==> src/rtl/anton_neopixel_frame_sequencer_pkg.sv <==
// rtl/anton_neopixel_frame_sequencer_pkg.sv - shared state encoding and default widths for the frame sequencer
package anton_neopixel_frame_sequencer_pkg;

   typedef enum logic [1:0] {
      SEQ_IDLE = 2'd0,
      SEQ_INIT = 2'd1,
      SEQ_RUN  = 2'd2,
      SEQ_GAP  = 2'd3
   } seq_state_t;

   localparam int GAP_BITS_DEFAULT   = 16;
   localparam int COUNT_BITS_DEFAULT = 16;

endpackage

==> src/rtl/anton_neopixel_frame_sequencer_if.sv <==
// rtl/anton_neopixel_frame_sequencer_if.sv - control/status link between the frame sequencer and the stream logic
interface anton_neopixel_frame_sequencer_if;

   logic regCtrlInit;
   logic regCtrlRun;
   logic initSlow;
   logic initSlowDone;
   logic streamPixelOf;
   logic streamSyncOf;

   // sequencer side: drives the stream controls, watches its flags
   modport master (
      output regCtrlInit,
      output regCtrlRun,
      output initSlow,
      input  initSlowDone,
      input  streamPixelOf,
      input  streamSyncOf
   );

   // stream logic side
   modport slave (
      input  regCtrlInit,
      input  regCtrlRun,
      input  initSlow,
      output initSlowDone,
      output streamPixelOf,
      output streamSyncOf
   );

endinterface

==> src/rtl/anton_neopixel_gap_timer.sv <==
// rtl/anton_neopixel_gap_timer.sv - loadable down-counter with zero flag for the inter-frame gap
module anton_neopixel_gap_timer
   import anton_neopixel_frame_sequencer_pkg::*;
#(
   parameter int WIDTH = GAP_BITS_DEFAULT
) (
   input  logic             clk6_4mhz,
   input  logic             rstn,
   input  logic             load,
   input  logic [WIDTH-1:0] load_value,
   input  logic             dec,
   output logic [WIDTH-1:0] count,
   output logic             zero
);

   // load wins over decrement; the counter parks at zero
   always_ff @(posedge clk6_4mhz or negedge rstn) begin
      if (!rstn) begin
         count <= '0;
      end else if (load) begin
         count <= load_value;
      end else if (dec && (count != '0)) begin
         count <= count - 1'b1;
      end
   end

   assign zero = (count == '0);

endmodule

==> src/rtl/anton_neopixel_frame_sequencer.sv <==
// rtl/anton_neopixel_frame_sequencer.sv - frame FSM, pending flags and frame counter driving the neopixel stream
module anton_neopixel_frame_sequencer
   import anton_neopixel_frame_sequencer_pkg::*;
#(
   parameter int GAP_BITS   = GAP_BITS_DEFAULT,
   parameter int COUNT_BITS = COUNT_BITS_DEFAULT
) (
   input  logic                  clk6_4mhz,
   input  logic                  rstn,
   input  logic                  cmdStart,
   input  logic                  cmdStop,
   input  logic                  cmdInit,
   input  logic                  cfgLoop,
   input  logic [GAP_BITS-1:0]   cfgGap,
   anton_neopixel_frame_sequencer_if.master stream,
   output logic                  busy,
   output logic                  frameDone,
   output logic [COUNT_BITS-1:0] frameCount,
   output logic                  stopPending
);

   seq_state_t state, state_n;
   logic startPending, start_pending_n;
   logic stop_pending_n;
   logic frame_end;
   logic gap_load, gap_dec, gap_zero;
   logic [GAP_BITS-1:0] gap_cnt;
   logic ctrl_init_q, ctrl_run_q, init_slow_q;
   logic pixel_err;

   anton_neopixel_gap_timer #(.WIDTH(GAP_BITS)) u_gap_timer (
      .clk6_4mhz  (clk6_4mhz),
      .rstn       (rstn),
      .load       (gap_load),
      .load_value (cfgGap - 1'b1),
      .dec        (gap_dec),
      .count      (gap_cnt),
      .zero       (gap_zero)
   );

   // next-state logic; stop beats start beats init, only stop is honoured outside IDLE
   always_comb begin
      state_n         = state;
      start_pending_n = startPending;
      stop_pending_n  = stopPending;
      frame_end       = 1'b0;
      gap_load        = 1'b0;
      gap_dec         = 1'b0;
      case (state)
         SEQ_IDLE: begin
            if (cmdStop) begin
               state_n = SEQ_IDLE;
            end else if (cmdStart) begin
               state_n         = SEQ_INIT;
               start_pending_n = 1'b1;
            end else if (cmdInit) begin
               state_n         = SEQ_INIT;
               start_pending_n = 1'b0;
            end
         end
         SEQ_INIT: begin
            if (cmdStop) begin
               start_pending_n = 1'b0;
            end
            if (stream.initSlowDone) begin
               state_n         = (startPending && !cmdStop) ? SEQ_RUN : SEQ_IDLE;
               start_pending_n = 1'b0;
            end
         end
         SEQ_RUN: begin
            if (cmdStop) begin
               stop_pending_n = 1'b1;
            end
            if (stream.streamSyncOf) begin
               frame_end = 1'b1;
               if (stopPending || cmdStop || !cfgLoop) begin
                  state_n        = SEQ_IDLE;
                  stop_pending_n = 1'b0;
               end else if (cfgGap != '0) begin
                  state_n  = SEQ_GAP;
                  gap_load = 1'b1;
               end
            end
         end
         SEQ_GAP: begin
            if (cmdStop) begin
               state_n = SEQ_IDLE;
            end else if (gap_zero) begin
               state_n = SEQ_RUN;
            end else begin
               gap_dec = 1'b1;
            end
         end
         default: state_n = SEQ_IDLE;
      endcase
   end

   // state, pending flags and registered outputs decoded from the next state
   always_ff @(posedge clk6_4mhz or negedge rstn) begin
      if (!rstn) begin
         state        <= SEQ_IDLE;
         startPending <= 1'b0;
         stopPending  <= 1'b0;
         ctrl_init_q  <= 1'b0;
         ctrl_run_q   <= 1'b0;
         init_slow_q  <= 1'b0;
         busy         <= 1'b0;
      end else begin
         state        <= state_n;
         startPending <= start_pending_n;
         stopPending  <= stop_pending_n;
         ctrl_init_q  <= (state_n == SEQ_INIT);
         ctrl_run_q   <= (state_n == SEQ_RUN);
         init_slow_q  <= (state_n == SEQ_INIT);
         busy         <= (state_n != SEQ_IDLE);
      end
   end

   // frame-done pulse and wrapping completed-frame counter
   always_ff @(posedge clk6_4mhz or negedge rstn) begin
      if (!rstn) begin
         frameDone  <= 1'b0;
         frameCount <= '0;
      end else begin
         frameDone <= frame_end;
         if (frame_end) begin
            frameCount <= frameCount + 1'b1;
         end
      end
   end

   // sticky flag: the stream claims a last pixel while we are not running it
   always_ff @(posedge clk6_4mhz or negedge rstn) begin
      if (!rstn) begin
         pixel_err <= 1'b0;
      end else if (stream.streamPixelOf && (state != SEQ_RUN)) begin
         pixel_err <= 1'b1;
      end
   end

   assert property (@(posedge clk6_4mhz) disable iff (!rstn) !pixel_err);

   assign stream.regCtrlInit = ctrl_init_q;
   assign stream.regCtrlRun  = ctrl_run_q;
   assign stream.initSlow    = init_slow_q;

endmodule

==> src/flat_wrapper.sv <==
// flat-port wrapper written by rule: the top's interface ports become plain ports
module anton_neopixel_frame_sequencer_flat import anton_neopixel_frame_sequencer_pkg::*;
#(
   parameter int GAP_BITS   = GAP_BITS_DEFAULT,
   parameter int COUNT_BITS = COUNT_BITS_DEFAULT
)
  (clk6_4mhz, rstn, cmdStart, cmdStop, cmdInit, cfgLoop, cfgGap, busy, frameDone, frameCount, stopPending, stream_regCtrlInit, stream_regCtrlRun, stream_initSlow, stream_initSlowDone, stream_streamPixelOf, stream_streamSyncOf);
  anton_neopixel_frame_sequencer_if stream_i ();
  input  logic clk6_4mhz;
  input  logic rstn;
  input  logic cmdStart;
  input  logic cmdStop;
  input  logic cmdInit;
  input  logic cfgLoop;
  input  logic [GAP_BITS-1:0] cfgGap;
  output logic busy;
  output logic frameDone;
  output logic [COUNT_BITS-1:0] frameCount;
  output logic stopPending;
  output wire logic [$bits(stream_i.regCtrlInit)-1:0] stream_regCtrlInit;
  output wire logic [$bits(stream_i.regCtrlRun)-1:0] stream_regCtrlRun;
  output wire logic [$bits(stream_i.initSlow)-1:0] stream_initSlow;
  input wire logic [$bits(stream_i.initSlowDone)-1:0] stream_initSlowDone;
  input wire logic [$bits(stream_i.streamPixelOf)-1:0] stream_streamPixelOf;
  input wire logic [$bits(stream_i.streamSyncOf)-1:0] stream_streamSyncOf;
  assign stream_regCtrlInit = stream_i.regCtrlInit;
  assign stream_regCtrlRun = stream_i.regCtrlRun;
  assign stream_initSlow = stream_i.initSlow;
  assign stream_i.initSlowDone = stream_initSlowDone;
  assign stream_i.streamPixelOf = stream_streamPixelOf;
  assign stream_i.streamSyncOf = stream_streamSyncOf;
  anton_neopixel_frame_sequencer #(.GAP_BITS(GAP_BITS), .COUNT_BITS(COUNT_BITS)) u_core (.clk6_4mhz(clk6_4mhz), .rstn(rstn), .cmdStart(cmdStart), .cmdStop(cmdStop), .cmdInit(cmdInit), .cfgLoop(cfgLoop), .cfgGap(cfgGap), .stream(stream_i), .busy(busy), .frameDone(frameDone), .frameCount(frameCount), .stopPending(stopPending));
endmodule
==> config.mk <==
export PLATFORM = asap7
export DESIGN_NAME = anton_neopixel_frame_sequencer_flat
export DESIGN_NICKNAME = d
export VERILOG_FILES = /design/src/rtl/anton_neopixel_frame_sequencer_pkg.sv /design/src/rtl/anton_neopixel_frame_sequencer_if.sv /design/src/rtl/anton_neopixel_gap_timer.sv /design/src/rtl/anton_neopixel_frame_sequencer.sv /design/src/flat_wrapper.sv
export SDC_FILE = /design/constraint.sdc
export NUM_CORES = 1
export LEC_CHECK = 0
export BUFFER_PORTS_ARGS = -buffer_cell BUFx4_ASAP7_75t_R
export CORE_ASPECT_RATIO = 0.7
export CORE_UTILIZATION = 25
export CORNER = BC
export DETAILED_ROUTE_END_ITERATION = 16
export SKIP_LAST_GASP = 1
export SYNTH_ARGS = -nofsm -noshare
export SYNTH_HDL_FRONTEND = slang
export SYNTH_SLANG_ARGS = --single-unit
==> constraint.sdc <==
# times in ps, capacitances in fF
create_clock -name clk6_4mhz -period 420 [get_ports clk6_4mhz]
set_input_delay 126 -clock clk6_4mhz [delete_from_list [all_inputs] [get_ports clk6_4mhz]]
set_output_delay 126 -clock clk6_4mhz [all_outputs]
set_load 3 [all_outputs]
Yosys cells after proc, flatten, opt, wreduce, memory -nomap -nowiden --
Index checks and enable logic that the tools add are counted.
Operators by class: add/subtract/negate cells 3, equal/unequal tests 8, multiplexer cells 31, reduce and logical (&&, ||, !) cells 14
Operators by type and width (count):
- two-way mux 16 bit | 2
- nonzero test 16 bit | 2
- subtractor 16 x 1 -> 16 bit, second input constant | 2
- two-way mux 2 bit | 10
- two-way mux 1 bit | 17
- adder 16 x 1 -> 16 bit, second input constant | 1
- logical NOT 16 bit | 1
- case mux 2 bit (4 select lines) | 1
- equality test 2 bit, second input constant | 3
- != test 3 bit, second input constant | 2
- nonzero test 2 bit | 3
- equality test 2 x 1 -> 1 bit, second input constant | 2
- AND reduction 4 bit | 1
- logical AND 1 bit | 2
- logical NOT 1 bit | 2
- logical NOT 2 bit | 1
- logical OR 1 bit | 2
- != test 2 bit, second input constant | 1
- case mux 1 bit (2 select lines) | 1
Word-level totals: flip-flop bits (word level) 40, output and inout port bits 22

Logic depth before layout (Yosys ltp) --
depth after elaboration 7, mapped depth 10, gate-level depth less buffers 9

Hierarchy --
A second synthesis with hierarchy kept.
Second synthesis, totals: cell total of the unflattened synthesis 305, area total of the unflattened synthesis 42.195 um^2
Modules (own cells, without submodules):
- anton_neopixel_frame_sequencer | instances 1, cells each 158, area each 22.293 um^2, sequential area each 9.098 um^2
- anton_neopixel_gap_timer | instances 1, cells each 147, area each 19.902 um^2, sequential area each 6.065 um^2

Worst setup path after synthesis --
Ideal clock, no wire load.
kind in2reg, from input port cfgGap[13], to register u_core.u_gap_timer.count[13], library setup time 15.2 ps, arrival time 340.8 ps, setup slack 64.0 ps, stages on the path 10, path buffers 2, path through OR3x4 > OR5x1 > BUFx3 > NAND3x2 > BUFx4f > AO21x1 > AND5x1 > AOI211x1 > AO21x1 > AOI21x1
Between the ends: cells in the longest elaborated chain, start to end 6
RTL lines:
- start, declared | line flat_wrapper.sv:15 | input logic [GAP_BITS-1:0] cfgGap;
- branches (longest 6 deep; another with subtractor 16 x 1 -> 16 bit)
- end signal, assigned | line anton_neopixel_gap_timer.sv:21 | count <= load_value;
- end signal, assigned | line anton_neopixel_gap_timer.sv:23 | count <= count - 1'b1;
- end, declared | line anton_neopixel_gap_timer.sv:12 | output logic [WIDTH-1:0] count,
Several ways; the timed one is not identified. A chain may end at the register's enable or synchronous reset.

Worst setup path after layout --
from input port cfgGap[5], to register u_core.u_gap_timer.count[14]
Same word-level chain as after synthesis.

==> metrics.txt <==
# TYPE chip_impl_metric gauge
chip_impl_metric{name="pwr_density_cell",unit="mW/mm²"} 11860
chip_impl_metric{name="wl_m3",unit="µm"} 309
chip_impl_metric{name="die_area",unit="µm²"} 206.5
chip_impl_metric{name="area_delta_synth_final",unit="%"} 22.35
chip_impl_info{name="timing.hold.worst.class",value="reg -> reg"} 1
chip_impl_metric{name="clkSlewWorstSetupHoldPaths",unit="ps"} 18
chip_impl_metric{name="synth_cell_type_count",unit=""} 41
chip_impl_info{name="worst_setup_path_end_kind",value="flop"} 1
chip_impl_metric{name="tns",unit="ps"} 0
chip_impl_metric{name="cts_made_buffers",unit=""} 5
chip_impl_metric{name="antenna_cells_inserted",unit=""} 0
chip_impl_metric{name="sequential_share_of_power",unit="%"} 40.8
chip_impl_info{name="cp_cell_sequence",value="BUFx4 -> OR3x4 -> OR5x1 -> NAND3x2 -> AO21x1 -> AND4x2 -> AND3x1 -> AO21x1 -> AO22x1"} 1
chip_impl_metric{name="remaining_drcs",unit=""} 0
chip_impl_metric{name="first_drt_pass_iteration_count",unit=""} 4
chip_impl_metric{name="clockPowerShare",unit="%"} 17.1
chip_impl_metric{name="switching_share",unit="%"} 36.29
chip_impl_metric{name="synth_seq_area_share",unit="%"} 39.80
chip_impl_metric{name="clock_latency_of_the_later_clocked_register_in_the_worst_skew_pair",unit="ps"} 43
chip_impl_metric{name="clock_sinks",unit=""} 40
chip_impl_metric{name="drt-vias-per-instance",unit=""} 6.268
chip_impl_metric{name="grt_first_pass_wirelength",unit="µm"} 1231
chip_impl_metric{name="die-height",unit="µm"} 12.33
chip_impl_metric{name="cts-root-to-sink-buffers",unit=""} 2
chip_impl_metric{name="setup_viol",unit=""} 0
chip_impl_metric{name="worst_slew_margin_rel",unit="%"} 73.92
chip_impl_metric{name="cts_resized",unit=""} 0
chip_impl_metric{name="critical_path_arrival",unit="ps"} 380
chip_impl_metric{name="avgRoutedWirePerCell",unit="µm"} 1.721
chip_impl_info{name="tritoncts_clock_tree",value="done"} 1
chip_impl_info{name="timing_worst_setup_path_type",value="in -> reg"} 1
chip_impl_metric{name="track_usage",unit="%"} 4.633
chip_impl_metric{name="crit_path_max_incr_delay",unit="ps"} 54
chip_impl_metric{name="htreeDepth",unit=""} 2
chip_impl_metric{name="layout_min_cycle_time",unit="ps"} 350.6
chip_impl_info{name="run_status",value="finished clean"} 1
chip_impl_info{name="netlist.top_cell.by_area",value="DFFASRHQNx1_ASAP7_75t_R"} 1
chip_impl_metric{name="postSynthRegisterBits",unit=""} 40
chip_impl_metric{name="grt-ovfl-total",unit=""} 0
chip_impl_metric{name="syn_inst",unit=""} 277
chip_impl_metric{name="switching_power",unit="mW"} 0.2007
chip_impl_metric{name="floorplan.rows",unit=""} 37
chip_impl_metric{name="filler_cell_count",unit=""} 674
chip_impl_metric{name="worstPathBufferInverterCount",unit=""} 1
chip_impl_metric{name="nNetsFinal",unit=""} 387
chip_impl_metric{name="detail_route.wirelength.m2",unit="µm"} 343
chip_impl_metric{name="f_max",unit="GHz"} 2.853
chip_impl_info{name="grt_setup_unrepaired",value="no"} 1
chip_impl_metric{name="worst_ep_required_time",unit="ps"} 449
chip_impl_metric{name="initial_utilization",unit="%"} 25.96
chip_impl_info{name="timing.critical_path.mode_cell",value="AO21x1_ASAP7_75t_R"} 1
chip_impl_metric{name="cell_internal_pwr",unit="mW"} 0.3523
chip_impl_info{name="clock_tree.root_cell",value="BUFx4_ASAP7_75t_R"} 1
chip_impl_metric{name="drtIter0Drc",unit=""} 49
chip_impl_metric{name="gpl_wtd_cong",unit=""} 0.5461
chip_impl_metric{name="ys.warnings.count",unit=""} 1
chip_impl_metric{name="antenna_violating_nets_post_route",unit=""} 0
chip_impl_info{name="post_synth_most_frequent_cells",value="DFFASRHQNx1_ASAP7_75t_R, INVx1_ASAP7_75t_R, AO21x1_ASAP7_75t_R"} 1
chip_impl_metric{name="asyncSetResetFlopFracSynth",unit="%"} 100.0
chip_impl_metric{name="top_level_ports",unit=""} 47
chip_impl_metric{name="number_of_global_route_vias_before_repair",unit=""} 2530
chip_impl_metric{name="largest_net_degree_at_the_start_of_global_routing",unit=""} 41
chip_impl_metric{name="crit_fanout",unit=""} 8
chip_impl_info{name="r2r_start",value="u_core.state[0]$_DFF_PN0_"} 1
chip_impl_info{name="timing.hold.worst.start",value="u_core.frameCount[15]$_DFFE_PN0P_"} 1
chip_impl_metric{name="m4_length",unit="µm"} 76
chip_impl_metric{name="power_leakage",unit="nW"} 25.09
chip_impl_metric{name="vias",unit=""} 2739
chip_impl_info{name="timing.critical_path.from",value="cfgGap[5]"} 1
chip_impl_metric{name="final.setup_skew",unit="ps"} 2.350
chip_impl_metric{name="fp.dieW",unit="µm"} 16.75
chip_impl_metric{name="power.combinational.fraction",unit="%"} 42.1
chip_impl_metric{name="synth_top_cell_area_share",unit="%"} 39.80
chip_impl_metric{name="finalHoldViolCount",unit=""} 0
chip_impl_info{name="synth_flop_cell",value="DFFASRHQNx1_ASAP7_75t_R"} 1
chip_impl_info{name="yosysMostFrequentCell",value="DFFASRHQNx1_ASAP7_75t_R"} 1
chip_impl_metric{name="timing.max_cap.violations",unit=""} 0
chip_impl_metric{name="postCtsSetupRepairBufs",unit=""} 0
chip_impl_metric{name="fin_total_pwr",unit="mW"} 0.5530
chip_impl_metric{name="mappedNetlistArea",unit="µm²"} 38.10
chip_impl_info{name="synth.top_cells.by_area",value="DFFASRHQNx1_ASAP7_75t_R, AO21x1_ASAP7_75t_R, XNOR2x2_ASAP7_75t_R"} 1
chip_impl_metric{name="core_region_area",unit="µm²"} 146.7
chip_impl_metric{name="detailed_place_hpwl",unit="µm"} 582.2
chip_impl_info{name="critical_path.startpoint_type",value="input port"} 1
chip_impl_metric{name="maxSlewViolCount",unit=""} 0
chip_impl_metric{name="fin_crit_sh",unit="%"} 83.47
chip_impl_info{name="timing.critical_path.slowest_stage_cell",value="OR5x1_ASAP7_75t_R"} 1
chip_impl_metric{name="synth_area_per_cell",unit="µm²"} 0.1375
chip_impl_metric{name="max-vdd-ir-drop",unit="V"} 0.002616
chip_impl_metric{name="routed_wl",unit="µm"} 752
chip_impl_metric{name="layout-drive-gt1-share",unit="%"} 32.23
chip_impl_metric{name="port_buffers",unit=""} 45
chip_impl_info{name="crit_family",value="simple AND/OR/NAND/NOR gates"} 1
chip_impl_metric{name="post_cts_hold_buffer_count",unit=""} 0
chip_impl_metric{name="transition_time_at_the_pin_with_the_least_slew_margin",unit="ps"} 83.45
==> power groups by stage <==
stage,logic (mW),registers [mW],clock network [mW]
3_5_place_dp,0.234,0.229,0
6_report,0.233,0.225,0.0946
4_1_cts,0.234,0.225,0.0969
2_1_floorplan,0.180,0.224,0
5_1_grt,0.245,0.229,0.101
3_3_place_gp,0.232,0.229,0
==> sequential cells by signal, indices dropped and copies added (netlist names) <==
register,cells
u_core.frameDone,1
u_core.stopPending,1
u_core.busy,1
u_core.startPending,1
u_core.stream.regCtrlInit,1
u_core.u_gap_timer.count,16
u_core.frameCount,16
u_core.stream.regCtrlRun,1
u_core.state,2
==> area by class of cell <==
cell class | count | area [µm²] | area share (%)
well taps | 74 | 2.158 | 4.629
clock buffers | 6 | 0.6853 | 1.470
clock inverters | 2 | 0.1750 | 0.3754
tie cells | 40 | 1.750 | 3.754
repair buffers | 49 | 4.943 | 10.60
flip-flops and latches | 40 | 15.16 | 32.53
inverters | 41 | 1.837 | 3.941
multi-input cells | 185 | 19.90 | 42.70
==> layout by cell type (no fill, tap or decap), drive strengths merged <==
cell	netlist	routed
AOI211	5	5
OAI22	1	1
OAI21	7	7
OA21	8	8
OR2	6	6
INV	41	43
OR3	15	15
AND4	7	7
DFFASRHQN	40	40
AO21	35	35
NAND3	1	1
AOI21	4	4
AO32	2	2
AO22	2	2
AO31	1	1
AND3	18	18
OR5	3	3
XOR2	1	1
OR4	2	2
BUF	10	55
AND5	3	3
NOR2	19	19
OA211	1	1
OA33	1	1
NAND2	13	13
TIEHI	1	40
AND2	10	10
NOR3	3	3
XNOR2	17	17
==> through the flow <==
stage | util [%] | hold slack [ps] | worst slack (ps) | std cells | area, µm²
final | 31.77 | 39.69 | 69.43 | 437 | 46.61
after global routing | 31.77 | 41.53 | 64.81 | 437 | 46.61
after CTS | 31.77 | 40.28 | 70.50 | 437 | 46.61
after detailed placement | 31.18 | 40.05 | 25.85 | 429 | 45.75
after global placement | 31.18 | 39.40 | 28.29 | 429 | 45.75
after floorplan | - | 38.27 | 64.00 | 316 | 39.80
==> path summary, 6_finish.rpt <==
check	end	slack, ps	cells past startpoint
max in group asynchronous	u_core.u_gap_timer.count[3]$_DFFE_PN0P_	305	1
worst max-delay path	u_core.u_gap_timer.count[14]$_DFFE_PN0P_	69	9
worst min-delay path	u_core.frameCount[15]$_DFFE_PN0P_	40	1
worst min register to register	u_core.frameCount[15]$_DFFE_PN0P_	40	1
worst max register to register	u_core.frameCount[15]$_DFFE_PN0P_	115	8
min in group asynchronous	u_core.frameCount[11]$_DFFE_PN0P_	92	1
==> layer usage <==
layer,vias up,share of wire [%],track usage [%]
M3,156,41,7.750
M2,1497,46,12.03
M1,1063,-,-
M4,23,10,2.040
M7,-,0,0
M5,0,2.9,1.067
M6,0,0,0
==> logic make-up after synthesis <==
family / synth area share [%]
DFF: 39.80
AOI/OAI and AO/OA: 18.83
other: 0.1148
xor gates and xnor gates: 7.616
and+or+nand+nor: 25.79
buffers and inverters: 7.845
Note: power is estimated with default switching activity, not from simulation.
